<file path="src/rtl/ps2_pkg.sv">
// ps2_pkg: scancode constants and receiver state encoding shared by the PS/2 key decoder.
package ps2_pkg;
  localparam logic [7:0] SC_BREAK  = 8'hF0;
  localparam logic [7:0] SC_EXT    = 8'hE0;
  localparam logic [7:0] SC_LSHIFT = 8'h12;
  localparam logic [7:0] SC_RSHIFT = 8'h59;
  localparam logic [7:0] SC_CAPS   = 8'h58;
  localparam logic [7:0] SC_BKSP   = 8'h66;
  localparam logic [7:0] SC_ENTER  = 8'h5A;
  typedef enum logic [1:0] {RX_IDLE, RX_DATA, RX_PARITY, RX_STOP} rx_state_t;
endpackage

</file>
<file path="src/rtl/scancode_to_ascii.sv">
// scancode_to_ascii: combinational set-2 make code to ASCII lookup; 0x00 for anything non-printable.
module scancode_to_ascii (
  input  logic [7:0] code,
  input  logic       shift,
  input  logic       caps,
  output logic [7:0] ascii
);
  logic [7:0] lo, hi;
  logic letter;
  always_comb begin
    {lo, hi} = 16'h0;
    case (code)
      8'h1C: lo = "a"; 8'h32: lo = "b"; 8'h21: lo = "c"; 8'h23: lo = "d";
      8'h24: lo = "e"; 8'h2B: lo = "f"; 8'h34: lo = "g"; 8'h33: lo = "h";
      8'h43: lo = "i"; 8'h3B: lo = "j"; 8'h42: lo = "k"; 8'h4B: lo = "l";
      8'h3A: lo = "m"; 8'h31: lo = "n"; 8'h44: lo = "o"; 8'h4D: lo = "p";
      8'h15: lo = "q"; 8'h2D: lo = "r"; 8'h1B: lo = "s"; 8'h2C: lo = "t";
      8'h3C: lo = "u"; 8'h2A: lo = "v"; 8'h1D: lo = "w"; 8'h22: lo = "x";
      8'h35: lo = "y"; 8'h1A: lo = "z"; 8'h29: lo = " ";
      8'h16: {lo, hi} = {"1", "!"}; 8'h1E: {lo, hi} = {"2", "@"};
      8'h26: {lo, hi} = {"3", "#"}; 8'h25: {lo, hi} = {"4", "$"};
      8'h2E: {lo, hi} = {"5", "%"}; 8'h36: {lo, hi} = {"6", "^"};
      8'h3D: {lo, hi} = {"7", "&"}; 8'h3E: {lo, hi} = {"8", "*"};
      8'h46: {lo, hi} = {"9", "("}; 8'h45: {lo, hi} = {"0", ")"};
      8'h0E: {lo, hi} = {8'h60, "~"}; 8'h4E: {lo, hi} = {"-", "_"};
      8'h55: {lo, hi} = {"=", "+"}; 8'h54: {lo, hi} = {"[", "{"};
      8'h5B: {lo, hi} = {"]", "}"}; 8'h5D: {lo, hi} = {"\\", "|"};
      8'h4C: {lo, hi} = {";", ":"}; 8'h52: {lo, hi} = {"'", "\""};
      8'h41: {lo, hi} = {",", "<"}; 8'h49: {lo, hi} = {".", ">"};
      8'h4A: {lo, hi} = {"/", "?"};
      default: {lo, hi} = 16'h0;
    endcase
    letter = lo >= "a" && lo <= "z";
    ascii = letter ? ((shift ^ caps) ? lo - 8'h20 : lo) : ((shift && hi != 8'h00) ? hi : lo);
  end
endmodule

</file>
<file path="src/rtl/ps2_key_decoder.sv">
// ps2_key_decoder: PS/2 deframer, scancode FIFO and make/break decoder producing rate-limited key events.
module ps2_key_decoder
  import ps2_pkg::*;
#(
  parameter int FIFO_DEPTH = 8,
  parameter int TIMEOUT    = 50000,
  parameter int KEY_GAP    = 4
) (
  input  logic       mainclk,
  input  logic       reset,
  input  logic       ps2_clk,
  input  logic       ps2_data,
  output logic       new_key,
  output logic [7:0] current_key,
  output logic [7:0] ascii_key,
  output logic       key_ext,
  output logic       shift,
  output logic       caps_lock,
  output logic       rx_err,
  output logic       overflow
);
  localparam int AW = $clog2(FIFO_DEPTH);
  localparam int TW = $clog2(TIMEOUT + 1);
  localparam int GW = $clog2(KEY_GAP + 1);
  logic c1, c2, d1, d2, clk_f, fe;
  logic [1:0] lo_cnt;
  rx_state_t state_q, state_d;
  logic [2:0] bit_cnt;
  logic [7:0] sr, push_data, head, asc;
  logic par, push_q, timeout, stop_fe, good;
  logic [TW-1:0] to_cnt;
  logic [7:0] mem [FIFO_DEPTH];
  logic [AW:0] wp, rp;
  logic empty, full, wr, pop, is_pre, is_ev, brk, ext, lsh, rsh, gap_done;
  logic [GW-1:0] gap_cnt;
  // clk_f is the filtered line level; an edge counts only after three consecutive low samples
  assign fe = clk_f && !c2 && lo_cnt == 2'd2;
  always_ff @(posedge mainclk) begin
    if (reset) begin
      {c1, c2, d1, d2, clk_f} <= 5'b00110;
      lo_cnt <= 2'd0;
    end else begin
      {c1, c2, d1, d2} <= {ps2_clk, c1, ps2_data, d1};
      lo_cnt <= c2 ? 2'd0 : (lo_cnt == 2'd3 ? 2'd3 : lo_cnt + 2'd1);
      clk_f <= c2 ? 1'b1 : (fe ? 1'b0 : clk_f);
    end
  end
  assign timeout = state_q != RX_IDLE && to_cnt == TW'(TIMEOUT);
  assign stop_fe = fe && state_q == RX_STOP && !timeout;
  assign good = d2 && ^{sr, par};
  always_comb begin
    state_d = state_q;
    if (timeout) state_d = RX_IDLE;
    else if (fe)
      case (state_q)
        RX_IDLE:   state_d = d2 ? RX_IDLE : RX_DATA;
        RX_DATA:   state_d = bit_cnt == 3'd7 ? RX_PARITY : RX_DATA;
        RX_PARITY: state_d = RX_STOP;
        default:   state_d = RX_IDLE;
      endcase
  end
  always_ff @(posedge mainclk) begin
    if (reset) begin
      state_q <= RX_IDLE;
      {bit_cnt, sr, push_data, par, push_q, rx_err} <= '0;
      to_cnt <= '0;
    end else begin
      state_q <= state_d;
      to_cnt <= (state_q == RX_IDLE || fe || timeout) ? '0 : to_cnt + TW'(1);
      if (state_q == RX_IDLE) bit_cnt <= 3'd0;
      if (fe && state_q == RX_DATA) {sr, bit_cnt} <= {d2, sr[7:1], bit_cnt + 3'd1};
      if (fe && state_q == RX_PARITY) par <= d2;
      if (stop_fe) push_data <= sr;
      push_q <= stop_fe && good;
      rx_err <= stop_fe && !good;
    end
  end
  assign empty = wp == rp;
  assign full = (wp ^ rp) == {1'b1, {AW{1'b0}}};
  assign head = mem[rp[AW-1:0]];
  assign wr = push_q && (!full || pop);
  always_ff @(posedge mainclk) if (wr) mem[wp[AW-1:0]] <= push_data;
  always_ff @(posedge mainclk) begin
    if (reset) begin
      {wp, rp} <= '0;
      overflow <= 1'b0;
    end else begin
      wp <= wp + {{AW{1'b0}}, wr};
      rp <= rp + {{AW{1'b0}}, pop};
      overflow <= overflow | (push_q && !wr);
    end
  end
  // only key events wait out the gap; prefixes and modifiers drain immediately
  assign is_pre = head == SC_EXT || head == SC_BREAK;
  assign is_ev = !is_pre && !brk && head != SC_LSHIFT && head != SC_RSHIFT && head != SC_CAPS;
  assign gap_done = gap_cnt == GW'(KEY_GAP);
  assign pop = !empty && (gap_done || !is_ev);
  assign shift = lsh | rsh;
  scancode_to_ascii u_asc (.code(head), .shift(shift), .caps(caps_lock), .ascii(asc));
  always_ff @(posedge mainclk) begin
    if (reset) begin
      {new_key, current_key, ascii_key, key_ext, caps_lock, lsh, rsh, brk, ext} <= '0;
      gap_cnt <= GW'(KEY_GAP);
    end else begin
      new_key <= pop && is_ev;
      gap_cnt <= (pop && is_ev) ? GW'(1) : (gap_done ? gap_cnt : gap_cnt + GW'(1));
      if (pop) begin
        ext <= is_pre && (ext || head == SC_EXT);
        brk <= is_pre && (brk || head == SC_BREAK);
        if (!ext && head == SC_LSHIFT) lsh <= !brk;
        if (!ext && head == SC_RSHIFT) rsh <= !brk;
        if (!brk && head == SC_CAPS) caps_lock <= !caps_lock;
        if (is_ev) {current_key, ascii_key, key_ext} <= {head, ext ? 8'h00 : asc, ext};
      end
    end
  end
endmodule

</file>
<file path="config.mk">
export PLATFORM = asap7
export DESIGN_NAME = ps2_key_decoder
export DESIGN_NICKNAME = d
export VERILOG_FILES = /design/src/rtl/ps2_pkg.sv /design/src/rtl/scancode_to_ascii.sv /design/src/rtl/ps2_key_decoder.sv
export SDC_FILE = /design/constraint.sdc
export NUM_CORES = 1
export LEC_CHECK = 0
export BUFFER_PORTS_ARGS = -buffer_cell BUFx2_ASAP7_75t_R
export CAP_MARGIN = 30
export CORE_ASPECT_RATIO = 1.25
export CORE_MARGIN = 1
export CORE_UTILIZATION = 35
export CORNER = TC
export DETAILED_ROUTE_END_ITERATION = 12
export SLEW_MARGIN = 20
export SYNTH_ARGS = -nofsm -noshare
export SYNTH_HDL_FRONTEND = slang
export SYNTH_SLANG_ARGS = --single-unit
</file>
<file path="constraint.sdc">
# times in ps, capacitances in fF
create_clock -name mainclk -period 550 [get_ports mainclk]
set_input_delay 165 -clock mainclk [delete_from_list [all_inputs] [get_ports mainclk]]
set_output_delay 165 -clock mainclk [all_outputs]
set_load 1 [all_outputs]
</file>
Word-level counts from Yosys, hierarchy flattened --
Memory sizes are Yosys's and may differ from the RTL's. A register that Yosys moved wholly into a read port is not among the register bits. Cells that the tools add are included.
Storage, ports and cells: bits in read-only memories 0, bits in latches 0, bits in writable memories 64, memories kept 1, output and inout port bits 22, register bits 82, input bits 4, word-level logic and storage cells 185
Memories:
- mem | words 8, width 8, read ports 1, clocked after Yosys merged registers in 1, wr ports 1, line ps2_key_decoder.sv:32 | logic [7:0] mem [FIFO_DEPTH];
Operators by class: add/sub/neg operators 7, reductions and logical operators 57, divide/modulo/power cells 0, mux-type cells 19, bitwise operators 4, multipliers 0, magnitude comparators 2, shifts and indexed selects 0, eq/ne operators 67
Operators by type and width (number):
- case mux 7 bit (48 select lines) | 1
- equality test 8 x 6 -> 1 bit (second input constant) | 23
- equality test 8 x 7 -> 1 bit (second input constant) | 19
- case mux 7 bit (21 select lines) | 1
- equality test 8 x 5 -> 1 bit (second input constant) | 8
- logical AND 1 bit | 25
- two-way mux 8 bit | 3
- adder 16 x 1 -> 16 bit (second input constant) | 1
- equality test 16 bit (second input constant) | 1
- equality test 8 bit (second input constant) | 2
- != test 8 x 7 -> 1 bit (second input constant) | 2
- two-way mux 3 bit | 5
- logical NOT 1 bit | 11
- parity 9 bit | 1
- adder 4 x 1 -> 4 bit | 2
- equality test 2 bit (second input constant) | 4
- equality test 8 x 4 -> 1 bit (second input constant) | 1
- != test 8 x 5 -> 1 bit (second input constant) | 1
- AND reduction 2 bit | 4
- nonzero test 8 bit | 1
- OR reduction 2 bit | 4
- subtractor 7 x 6 -> 8 bit (second input constant) | 1
- greater-or-equal comparator 7 bit (second input constant) | 1
- <= comparator 7 bit (second input constant) | 1
- 17 further kinds | 33

Longest topological paths before layout --
Gate-level depths: netlist of the first run.
word-level depth 15, mapped depth 17, gate-level depth less buffers 10

Modules after synthesis --
A second synthesis of the first run with hierarchy kept.
Second synthesis, totals: cell total of the unflattened synthesis 937, area total of the unflattened synthesis 119.060 um^2
Modules (own cells, without submodules):
- ps2_key_decoder | area an instance 100.252 um^2, seq. area each 42.574 um^2, cells each 752, times used 1
- scancode_to_ascii | area an instance 18.808 um^2, seq. area each 0.000 um^2, cells each 185, times used 1

Least setup slack after synthesis of the first run --
Ideal clock, no wire load.
kind register to register, from reg rp[2], to mem mem[1][0], cell stages (with the launch flop) 15, path slack 59.2 ps, arrival 473.3 ps, period minus slack after synthesis 490.8 ps, data required time 532.5 ps, path buffers 5, setup time 17.5 ps, cell sequence DFFHQNx1 > INVx2 > BUFx2 > OA211x2 > OR3x1 > AOI22x1 > AO33x2 > AO221x1 > BUFx3 > OA31x2 > BUFx6f > AND4x1 > BUFx3 > BUFx6f > OA21x2
On the way: cells in the longest elaborated chain, start to end 7, elaborated cells between the ends (all ways) 10, those cells by class 2 x eq/ne; 2 x mux; 1 x bitwise; 5 x reduce/logical
Ends and longest elaborated chain:
- start: declaration | line ps2_key_decoder.sv:33 | logic [AW:0] wp, rp;
- start signal: assignment | line ps2_key_decoder.sv:89 | rp <= rp + {{AW{1'b0}}, pop};
- XOR 4 bit or equality test 4 bit (tied branches) | line ps2_key_decoder.sv:79, ps2_key_decoder.sv:78
- equality test 4 bit or logical NOT 1 bit (tied branches) | line ps2_key_decoder.sv:79, ps2_key_decoder.sv:97
- logical NOT 1 bit or logical AND 1 bit (tied branches) | line ps2_key_decoder.sv:81, ps2_key_decoder.sv:97
- logical OR 1 bit (*) | line ps2_key_decoder.sv:81 | assign wr = push_q && (!full || pop);
- logical AND 1 bit (*) | line ps2_key_decoder.sv:81
- two-way mux 1 bit (*) | line ps2_key_decoder.sv:82 | always_ff @(posedge mainclk) if (wr) mem[wp[AW-1:0]] <= push_data;
- two-way mux 1 bit (implied by the code) (*) | line ps2_key_decoder.sv:82
- end: declaration | line ps2_key_decoder.sv:32
Mark *: on every way between the ends. The rest lies on a longest branch, timed or not.

Worst setup path after layout of the first run --
from reg rp[1], to mem mem[7][7]
The elaborated chain is that of the path after synthesis.

==> results.ini, run 1 <==
[status]
status=finished, final reports clean

[power]
pwr_density_cell_mw_per_mm2=5760
pwr-share-clk_pct=50.6
seqPwrFrac_pct=46.1
switching_share_pct=20.9
combPwrFrac_pct=3.2
peakVddDrop_mv=2.00
p_int_w=0.000553
power.switching_w=0.000146
p_leak_nw=134

[timing]
fmax_ghz=1.89
min_period_ps=528
finClkSkew_ps=6.67
timing.final.crit_share_pct=96.1
slew_headroom_pct=30.4
finalSetupViolCount=0
tns_ps=0
finalHoldViolations=0
tightestPinTransition_ps=223
maxSlewViolCount=0
rsz0062_at_grt=no

[die]
fp.coreArea_um2=320
die-area_um2=400
initial_utilization_pct=35.3
num_rows=74
chipWidth_um=18.1
die_h_um=22.1
ios=26

[yosys]
syn_area_um2=113
avgSynthCellArea_um2=0.125
ys_ff_latch=145
synth_cell_type_count=38
yosysSeqAreaShare_pct=37.3
synth_nets=910
netlist_instances=906
async_flop_share_pct=0
ys.flop_type=DFFHQNx1
synth-warning-count=1

[cts]
cts_resized=0
cts_buffers=17
cts_tree=done
clockRootBuffer=BUFx4
clock-sinks=145
clk_latency_ps=87
cts_setup_buffers=0
clk_pin_slew_worst_paths_ps=16
clockBufferDepth=2
cts_hold_buf=0
htreeDepth=4

[layout]
layout.nets=912
area_growth_pct=7.32
drive_above_1_share_pct=34.3
fin_area_um2=122
nFillCells=1571
antenna_cells=0

[global_route]
grt.total_usage_pct=6.66
gr-total-overflow=0
grt_max_degree=51
grt_pass1_vias=6715
grt_pass1_wl_mm=3.40

[critical_path]
startpoint=rp[1]$_SDFF_PP0_
r2r_start=rp[1]$_SDFF_PP0_
crit_slowest_cell=DFFHQNx2
endpoint_kind=register
worstSetupStartpointType=register
crit_type=register to register
path_cells=BUFx10 -> NAND2x1 -> OA211x2 -> OR3x1 -> OA211x2 -> AO33x2 -> AO221x1 -> OA31x2 -> AND3x1 -> BUFx3 -> NAND2x1 -> OA21x2
max_stage_delay_ps=60
reg2reg_to=mem[7][7]$_DFFE_PP_
cp.arrival_ps=599
rrSetupSlack_ps=22
worst-path-max-fanout=50
reg2regPathDepth=12
cp_data_required_time_ps=620

[drt]
drt_iter0_drc=164
wl_m2_um=875
firstDrtPassIters=6
ant_nets=0
m4_length_um=119
viasPerCell=7.05
wire_per_inst_um=2.04
wl_mm=2.18
post-route-drc-count=0
via_count=7529
m3WireLength_mm=1.15

[hold_path]
hold_path.class=register to register
whs_path_depth=1
hold_end=d2$_SDFF_PP1_
hp-start=d1$_SDFF_PP1_

[place]
io_buffers=24
dp_hpwl_mm=1.57
placed_cell_area_um2=115
place_congestion=0.574

[flow_run]
maxCapViolations=0

==> synth_stat cells (all sizes together) (12+ instances only) <==
library cell / instances / share of area (%)
OA21: 84 / 7.6
OA211: 64 / 6.6
BUF: 60 / 5.3
AND4: 17 / 1.5
AND3: 34 / 2.6
OR2: 12 / 0.93
AO32: 16 / 1.6
OR3: 39 / 3.0
OR4: 22 / 2.0
XNOR2: 13 / 1.9
INV: 119 / 4.6
NOR2: 13 / 1.0
DFFHQN: 145 / 37
AO21: 17 / 1.3
NAND2: 134 / 10
AND2: 50 / 3.9
==> layout make-up <==
type / count / area [um^2] / share of cell area [%]
clock buffer: 26 / 5.69 / 4.68
sequential: 145 / 42.3 / 34.8
inverter: 119 / 5.22 / 4.29
tap: 148 / 4.32 / 3.55
multi-input combinational: 581 / 59.7 / 49.1
tie: 1 / 0.0437 / 0.0360
clock inverter: 5 / 0.758 / 0.624
timing repair buffer: 43 / 3.53 / 2.90
==> worst max-delay path, delay by kind of cell, from the launching register on <==
family	cells	cell delay, ps
flip-flops	1	60
buffers and inverters	2	73
AND/OR/NAND/NOR	4	102
AO/OA/AOI/OAI	6	260
==> metal layers <==
| layer | vias to the layer above | GRT usage (%) | part of all wire (%) |
|---|---|---|---|
| M1 | 3086 | - | - |
| M2 | 4124 | 14.7 | 40 |
| M3 | 274 | 14.3 | 53 |
| M4 | 45 | 1.66 | 5.5 |
| M5 | 0 | 1.54 | 1.8 |
| M6 | 0 | 0 | 0 |
| M7 | - | 0 | 0 |
==> worst max path at each step <==
stage	cells after the start	slack, ps	end
2_1_floorplan	14	59	mem[1][0]$_DFFE_PP_
3_3_place_gp	11	33	mem[7][2]$_DFFE_PP_
3_5_place_dp	11	31	mem[7][7]$_DFFE_PP_
4_1_cts	11	30	ascii_key[5]$_SDFFE_PP0P_
5_1_grt	11	3	mem[7][4]$_DFFE_PP_
6_report	12	22	mem[7][7]$_DFFE_PP_
==> flip-flops by register name, indices dropped and copies added (netlist names), 2 cells and up <==
register,flops
gap_cnt,3
current_key,8
lo_cnt,2
to_cnt,16
ascii_key,7
bit_cnt,3
push_data,8
sr,8
state_q,2
mem,64
wp,4
rp,4
==> layout by cell type (no fill, tap or decap), types with 9 or more instances in the layout <==
cell,netlist,routed
AO21x1,17,17
AND2x2,50,50
AND3x1,34,34
OR3x1,38,38
DFFHQNx1,145,144
OR2x2,12,12
AND4x1,17,17
XOR2x2,11,11
AO32x1,16,16
NOR2x1,13,13
OR4x1,22,22
BUFx2,34,25
INVx1,118,118
XNOR2x2,12,12
NOR3x1,9,9
BUFx3,10,18
BUFx10,0,21
NAND2x1,134,134
OA211x2,64,64
OA21x2,84,84
AO22x1,11,11
==> power groups by stage <==
stage	registers, W	logic (W)	clock network (W)
2_1_floorplan	0.000333	0.0000209	0
3_3_place_gp	0.000333	0.0000225	0
3_5_place_dp	0.000333	0.0000225	0
4_1_cts	0.000323	0.0000227	0.000358
5_1_grt	0.000323	0.0000238	0.000368
6_report	0.000323	0.0000227	0.000354
==> through the flow <==
step	total power, W	instances	setup WS, ps	util (%)	hold WS [ps]
2_1_floorplan	0.000354	906	59.2	-	45.7
3_3_place_gp	0.000356	1037	32.7	35.9	45.8
3_5_place_dp	0.000356	1037	31.5	35.9	46.4
4_1_cts	0.000704	1068	29.9	37.9	42.6
5_1_grt	0.000714	1068	3.10	37.9	43.7
6_report	0.000700	1068	21.6	37.9	42.3
==> cells by family (layout without fill, tap and decap cells) <==
kind of cell | after synthesis | after routing | share of synthesized area [%]
flops | 145 | 145 | 37.3
buf+inv | 179 | 193 | 9.91
other cells | 1 | 1 | 0.0386
xor+xnor | 24 | 24 | 3.41
simple gates | 337 | 337 | 27.3
compound gates | 220 | 220 | 22.0
Note: power is estimated with default switching activity, not from simulation.
==> run 2: changes to the inputs <==
--- a/config.mk
+++ b/config.mk
@@ -15,4 +15,6 @@
 export SLEW_MARGIN = 20
 export SYNTH_ARGS = -nofsm -noshare
 export SYNTH_HDL_FRONTEND = slang
+export SYNTH_HIERARCHICAL = 1
+export SYNTH_MINIMUM_KEEP_SIZE = 0
 export SYNTH_SLANG_ARGS = --single-unit
==> constraint.sdc (replaced) <==
# times in ps, capacitances in fF
create_clock -name mainclk -period 580 [get_ports mainclk]
set_input_delay 174 -clock mainclk [delete_from_list [all_inputs] [get_ports mainclk]]
set_output_delay 174 -clock mainclk [all_outputs]
set_load 1 [all_outputs]
==> results.ini, run 2 <==
[status]
status=finished, final reports clean

[power]
seqPwrFrac_pct=42.9  ; -3.2 points
pwr-share-clk_pct=46.9  ; -3.7 points
combPwrFrac_pct=10.2  ; +7.0 points
p_int_w=0.000552  ; -0.19%
peakVddDrop_mv=3.61  ; +80%
power.switching_w=0.000167  ; +14%
pwr_density_cell_mw_per_mm2=5570  ; -3.2%
p_leak_nw=135  ; +0.67%
switching_share_pct=23.3  ; +2.3 points

[critical_path]
reg2regPathDepth=16  ; +4
cp_data_required_time_ps=661  ; +41 ps
crit_type=register to register
worstSetupStartpointType=register
r2r_start=rp[1]$_SDFF_PP0_
rrSetupSlack_ps=16  ; -6 ps
endpoint_kind=register
cp.arrival_ps=645  ; +47 ps
worst-path-max-fanout=25  ; -50%
reg2reg_to=ascii_key[5]$_SDFFE_PP0P_

[yosys]
ys_ff_latch=146  ; +0.69%
synth-compound-area-share_pct=22.6  ; +0.62 points
yosysSeqAreaShare_pct=35.8  ; -1.6 points
synth_xor_area_share_pct=3.25  ; -0.17 points
ys_top_cells_by_count=DFFHQNx1 (146), AND2x2 (124), NAND2x1 (77)
synth.top_cell.area_share_pct=35.8  ; -1.6 points
syn_area_um2=119  ; +5.1%
synth_cell_type_count=45  ; +18%
synth_nets=941  ; +3.4%
synth_top_cell_by_area=DFFHQNx1
synth_comb_area_leader=simple AND/OR/NAND/NOR gates
async_flop_share_pct=0  ; unchanged
ys.flop_type=DFFHQNx1
avgSynthCellArea_um2=0.127  ; +1.6%
netlist_instances=937  ; +3.4%
synth_most_common_cell=DFFHQNx1
synth_adder_area_share_pct=0  ; unchanged
synth_area_leaders=DFFHQNx1 (36%), AND2x2 (9.1%), AOI21x1 (7.1%)
synth-warning-count=33  ; +32
synth-simple-area-share_pct=30.3  ; +3.0 points

[layout]
layout.cells.non_filler=1117  ; +4.6%
register_area_um2=42.6  ; +0.69%
area_growth_pct=8.54
multi_input_area_um2=66.9  ; +12%
final_common_cell=DFFHQNx1
largest_register_ffs=64  ; unchanged
layout.nets=956  ; +4.8%
drive_above_1_share_pct=36.8  ; +2.4 points
antenna_cells=0  ; unchanged
nFillCells=1584  ; +0.83%
final_cell_mix=DFFHQNx1 (145), AND2x2 (124), NAND2x1 (77)

[die]
num_rows=76  ; +2.7%
fp.coreArea_um2=338  ; +5.5%
chipWidth_um=18.5  ; +2.2%
ios=26  ; unchanged
die_h_um=22.6  ; +2.3%
initial_utilization_pct=35.2  ; -0.12 points
die-area_um2=418  ; +4.6%

[hold_path]
hold_path.class=register to register
hp-start=d1$_SDFF_PP1_
hold_end=d2$_SDFF_PP1_
whs_path_depth=1  ; unchanged

[timing]
maxSlewViolCount=0  ; unchanged
tns_ps=0  ; unchanged
finClkSkew_ps=8.14  ; +1.46 ps
fin_ws_ps=16.0  ; -5.55 ps
finalSetupViolCount=0  ; unchanged
min_period_ps=564  ; +35.5 ps
timing.final.crit_share_pct=97.2  ; +1.2 points
rsz0062_at_grt=no
fmax_ghz=1.77  ; -6.3%
tightestPinTransition_ps=170  ; -53.0 ps
slew_headroom_pct=46.9  ; +17 points
hold_ws_ps=46.8  ; +4.51 ps
finalHoldViolations=0  ; unchanged

[global_route]
grt_pass1_wl_mm=3.86  ; +14%
gr-total-overflow=0  ; unchanged
grt_max_degree=29  ; -43%
grt.total_usage_pct=7.28  ; +0.61 points
grt_pass1_vias=7491  ; +12%

[drt]
firstDrtPassIters=5  ; -1
wl_mm=2.47  ; +13%
via_count=8132  ; +8.0%
post-route-drc-count=0  ; unchanged
viasPerCell=7.28  ; +3.3%
wl_m2_um=931  ; +6.4%
m3WireLength_mm=1.34  ; +17%
ant_nets=0  ; unchanged
m4_length_um=118  ; -0.84%
drt_iter0_drc=192  ; +17%
wire_per_inst_um=2.21  ; +8.1%

[cts]
clk_pin_slew_worst_paths_ps=17  ; about the same
clockBufferDepth=2  ; unchanged
cts_setup_buffers=0  ; unchanged
cts_hold_buf=0  ; unchanged
clock-sinks=146  ; +0.69%
cts_buffers=17  ; unchanged
cts_tree=done
htreeDepth=4  ; unchanged
clk_latency_ps=88  ; +2 ps
clockRootBuffer=BUFx4

[place]
io_buffers=25  ; +4.2%
place_congestion=0.584  ; +1.8%
pre_cts_ws_ps=19.7  ; -11.8 ps
place_inst=1085  ; +4.6%
dp_hpwl_mm=1.81  ; +15%

[flow_run]
maxCapViolations=0  ; unchanged

-- run 2: changes by cell type after synthesis, moves of 7 or more --
| cell | before | now |
|---|---|---|
| NAND2x1 | 134 | 77 |
| AND2x2 | 50 | 124 |
| AO22x1 | 11 | 0 |
| NOR3x1 | 9 | 2 |
| AO211x2 | 0 | 7 |
| OA211x2 | 64 | 45 |
| OA21x2 | 84 | 21 |
| AO21x1 | 17 | 39 |
| AO33x2 | 1 | 8 |
| AND3x1 | 34 | 62 |
| OR3x1 | 38 | 31 |
| AOI21x1 | 3 | 72 |
| INVx1 | 118 | 75 |
-- run 2: timing repair --
item	in CTS	in global routing
resized for setup	0	2
hold endpoints to repair	0	0
setup endpoints to repair	0	1
-- run 2: worst max path at each step --
| stage | start | end | slack (ps) | cells past startpoint |
|---|---|---|---|---|
| floorplan | rp[1]$_SDFF_PP0_ | ascii_key[5]$_SDFFE_PP0P_ | 47 | 18 |
| global placement | rp[1]$_SDFF_PP0_ | ascii_key[5]$_SDFFE_PP0P_ | 24 | 16 |
| detailed placement | rp[1]$_SDFF_PP0_ | ascii_key[5]$_SDFFE_PP0P_ | 20 | 16 |
| CTS | rp[1]$_SDFF_PP0_ | ascii_key[5]$_SDFFE_PP0P_ | 15 | 17 |
| global route | rp[1]$_SDFF_PP0_ | ascii_key[5]$_SDFFE_PP0P_ | 1 | 17 |
| finish | rp[1]$_SDFF_PP0_ | ascii_key[5]$_SDFFE_PP0P_ | 16 | 16 |
-- run 2: layout make-up --
cell class | count | share of cell area (%)
clock buffers | 27 | 4.49
clock inverters | 5 | 0.542
inverters | 81 | 2.91
multi-input cells | 647 | 51.8
flip-flops and latches | 146 | 33.0
well taps | 152 | 3.43
tie cells | 1 | 0.0338
repair buffers | 58 | 3.85
-- run 2: kinds of logic after synthesis --
logic type	Yosys count
simple gates	393
flops	146
compound gates	230
other cells	1
buf+inv	143
xor+xnor	24
-- run 2: critical path, cell delays in order (launching register included) --
cell and delay (ps):
DFFHQNx2 63, BUFx3 34, INVx5 29, NAND2x1 23
AO33x2 35, NOR2x1 23, INVx1 29, NOR2x2 30
AND3x1 30, AO32x1 40, OR3x1 38, OR5x1 55
BUFx3 27, AND3x1 17, AO221x2 34, AND3x1 17
OA21x2 23
-- run 2: power groups by stage --
stage               sequential, W  clock (W)  combinational (W)
floorplan                0.000318          0          0.0000631
global placement         0.000319          0          0.0000729
detailed placement       0.000319          0          0.0000726
CTS                      0.000309   0.000342          0.0000728
global route             0.000309   0.000350          0.0000765
finish                   0.000309   0.000337          0.0000733
-- run 2: layer usage --
metal,GRT usage [%],vias up,part of all wire [%]
M1,-,3269,-
M7,0,-,0
M5,2.29,0,3.1
M6,0,0,0
M3,16.0,323,54
M2,15.1,4479,38
M4,1.74,61,4.8
-- run 2: per-stage QoR --
stage / utilization (%) / area (um^2) / power (W)
floorplan: - / 119 / 0.000381
global placement: 36.3 / 123 / 0.000391
detailed placement: 36.3 / 123 / 0.000391
CTS: 38.2 / 129 / 0.000723
global route: 38.2 / 129 / 0.000735
finish: 38.2 / 129 / 0.000720
==> run 3: changes to the inputs <==
--- a/config.mk
+++ b/config.mk
@@ -15,6 +15,4 @@
 export SLEW_MARGIN = 20
 export SYNTH_ARGS = -nofsm -noshare
 export SYNTH_HDL_FRONTEND = slang
-export SYNTH_HIERARCHICAL = 1
-export SYNTH_MINIMUM_KEEP_SIZE = 0
 export SYNTH_SLANG_ARGS = --single-unit
==> constraint.sdc (replaced) <==
# times in ps, capacitances in fF
create_clock -name mainclk -period 620 [get_ports mainclk]
set_input_delay 186 -clock mainclk [delete_from_list [all_inputs] [get_ports mainclk]]
set_output_delay 186 -clock mainclk [all_outputs]
set_load 1 [all_outputs]
==> results.ini, run 3 (synthesized netlist as in run 1, its figures left out) <==
[status]
status=finished, final reports clean

[global_route]
grt_pass1_vias=6852  ; -8.5%
grt.total_usage_pct=6.64  ; -0.64 points
grt_pass1_wl_mm=3.41  ; -12%
grt_max_degree=65  ; +120%
gr-total-overflow=0  ; unchanged

[critical_path]
critical_path.top_delay_family=compound AO/OA/AOI/OAI gates
crit_slowest_cell=AND4x1
cp_data_required_time_ps=691  ; +29 ps
endpoint_kind=register
cp.arrival_ps=663  ; +18 ps
cp_num_buf_inv=1  ; -3
worst-path-max-fanout=64  ; +160%
path_cells=BUFx10 -> NAND2x1 -> OA211x2 -> OR3x1 -> AOI22x1 -> AO33x2 -> AO221x1 -> OA31x2 -> AND4x1 -> OA21x2
max_stage_delay_ps=94  ; +31 ps
crit_type=register to register
worstSetupStartpointType=register

[die]
ios=26  ; unchanged
fp.coreArea_um2=320  ; -5.2%
initial_utilization_pct=35.3  ; +0.12 points
chipWidth_um=18.1  ; -2.2%
die-area_um2=400  ; -4.4%
die_h_um=22.1  ; -2.2%
num_rows=74  ; -2.6%

[layout]
antenna_cells=0  ; unchanged
final_cell_mix=DFFHQNx1 (144), NAND2x1 (134), INVx1 (118)
drive_above_1_share_pct=33.8  ; -3.0 points
layout.nets=903  ; -5.5%
area_growth_pct=6.77
final_common_cell=DFFHQNx1
post-route-util_pct=37.7  ; -0.49 points
largest_register_ffs=64  ; unchanged

[place]
pre_cts_ws_ps=44.3  ; +24.6 ps
io_buffers=24  ; -4.0%
place_congestion=0.580  ; -0.68%
dp_hpwl_mm=1.56  ; -14%

[hold_path]
hold_path.class=register to register

[cts]
clk_latency_ps=87  ; about the same
clockRootBuffer=BUFx4
clockBufferDepth=2  ; unchanged
htreeDepth=4  ; unchanged
cts_hold_buf=0  ; unchanged
cts_resized=0  ; unchanged
clock-sinks=145  ; -0.68%
cts_setup_buffers=0  ; unchanged
clk_pin_slew_worst_paths_ps=17  ; about the same
cts_buffers=17  ; unchanged
cts_tree=done

[timing]
min_period_ps=593  ; +28.7 ps
fmax_ghz=1.69  ; -4.8%
finClkSkew_ps=7.28  ; -0.856 ps
maxSlewViolCount=0  ; unchanged
tightestPinTransition_ps=225  ; +55.2 ps
tns_ps=0  ; unchanged
fin_ws_ps=27.3  ; +11.3 ps
finalHoldViolations=0  ; unchanged
slew_headroom_pct=29.7  ; -17 points
hold_ws_ps=41.4  ; -5.35 ps
finalSetupViolCount=0  ; unchanged
timing.final.crit_share_pct=95.6  ; -1.6 points
rsz0062_at_grt=no

[power]
p_leak_nw=131  ; -2.4%
finalPower_w=0.000609  ; -15%
pwr_density_cell_mw_per_mm2=5040  ; -9.5%
peakVddDrop_mv=2.15  ; -40%

[drt]
wire_per_inst_um=2.04  ; -7.6%
m3WireLength_mm=1.16  ; -13%
ant_nets=0  ; unchanged
viasPerCell=7.10  ; -2.4%
wl_m2_um=858  ; -7.8%
firstDrtPassIters=4  ; -1
post-route-drc-count=0  ; unchanged
wl_mm=2.16  ; -12%
m4_length_um=98  ; -17%
via_count=7530  ; -7.4%
drt_iter0_drc=199  ; +3.6%

[flow_run]
maxCapViolations=0  ; unchanged

==> run 3: changes by cell type in the layout (fill, tap and decap cells not counted), moves of 11 or more <==
cell,delta
AND2x2,-74
AOI21x1,-69
OA21x2,+63
NAND2x1,+57
INVx1,+43
AND3x1,-28
AO21x1,-22
BUFx3,-19
OA211x2,+19
AO22x1,+11
==> run 3: power by group <==
group	internal (W)	switching [W]
sequential	0.000283	0.00000320
clock	0.000181	0.000122
combinational	0.0000101	0.00000989
==> run 3: layout make-up <==
class / instances / area (um^2)
tie cells: 1 / 0.0437
clock inverters: 9 / 1.53
flip-flops and latches: 145 / 42.3
well taps: 148 / 4.32
clock buffers: 23 / 5.07
multi-input cells: 581 / 59.7
repair buffers: 34 / 2.74
inverters: 119 / 5.22
fillers: 1563 / 199
==> run 3: worst paths after layout <==
check	start	slack [ps]	end	cells past startpoint
worst max-delay path	rp[1]$_SDFF_PP0_	27	mem[1][4]$_DFFE_PP_	10
worst min-delay path	d1$_SDFF_PP1_	41	d2$_SDFF_PP1_	1
worst max register to register	rp[1]$_SDFF_PP0_	27	mem[1][4]$_DFFE_PP_	10
worst min register to register	d1$_SDFF_PP1_	41	d2$_SDFF_PP1_	1
==> run 3: per-stage QoR <==
stage | std cells | area (um^2)
after floorplan | 906 | 113
after global placement | 1028 | 114
after detailed placement | 1028 | 114
after CTS | 1060 | 121
after global routing | 1060 | 121
final | 1060 | 121
==> run 3: metal layers <==
layer	up-vias	track usage, %	share of wire, %
M2	4154	14.4	40
M6	0	0	0
M4	49	1.61	4.5
M1	3070	-	-
M7	-	0	0
M5	0	1.66	2.1
M3	257	14.4	54
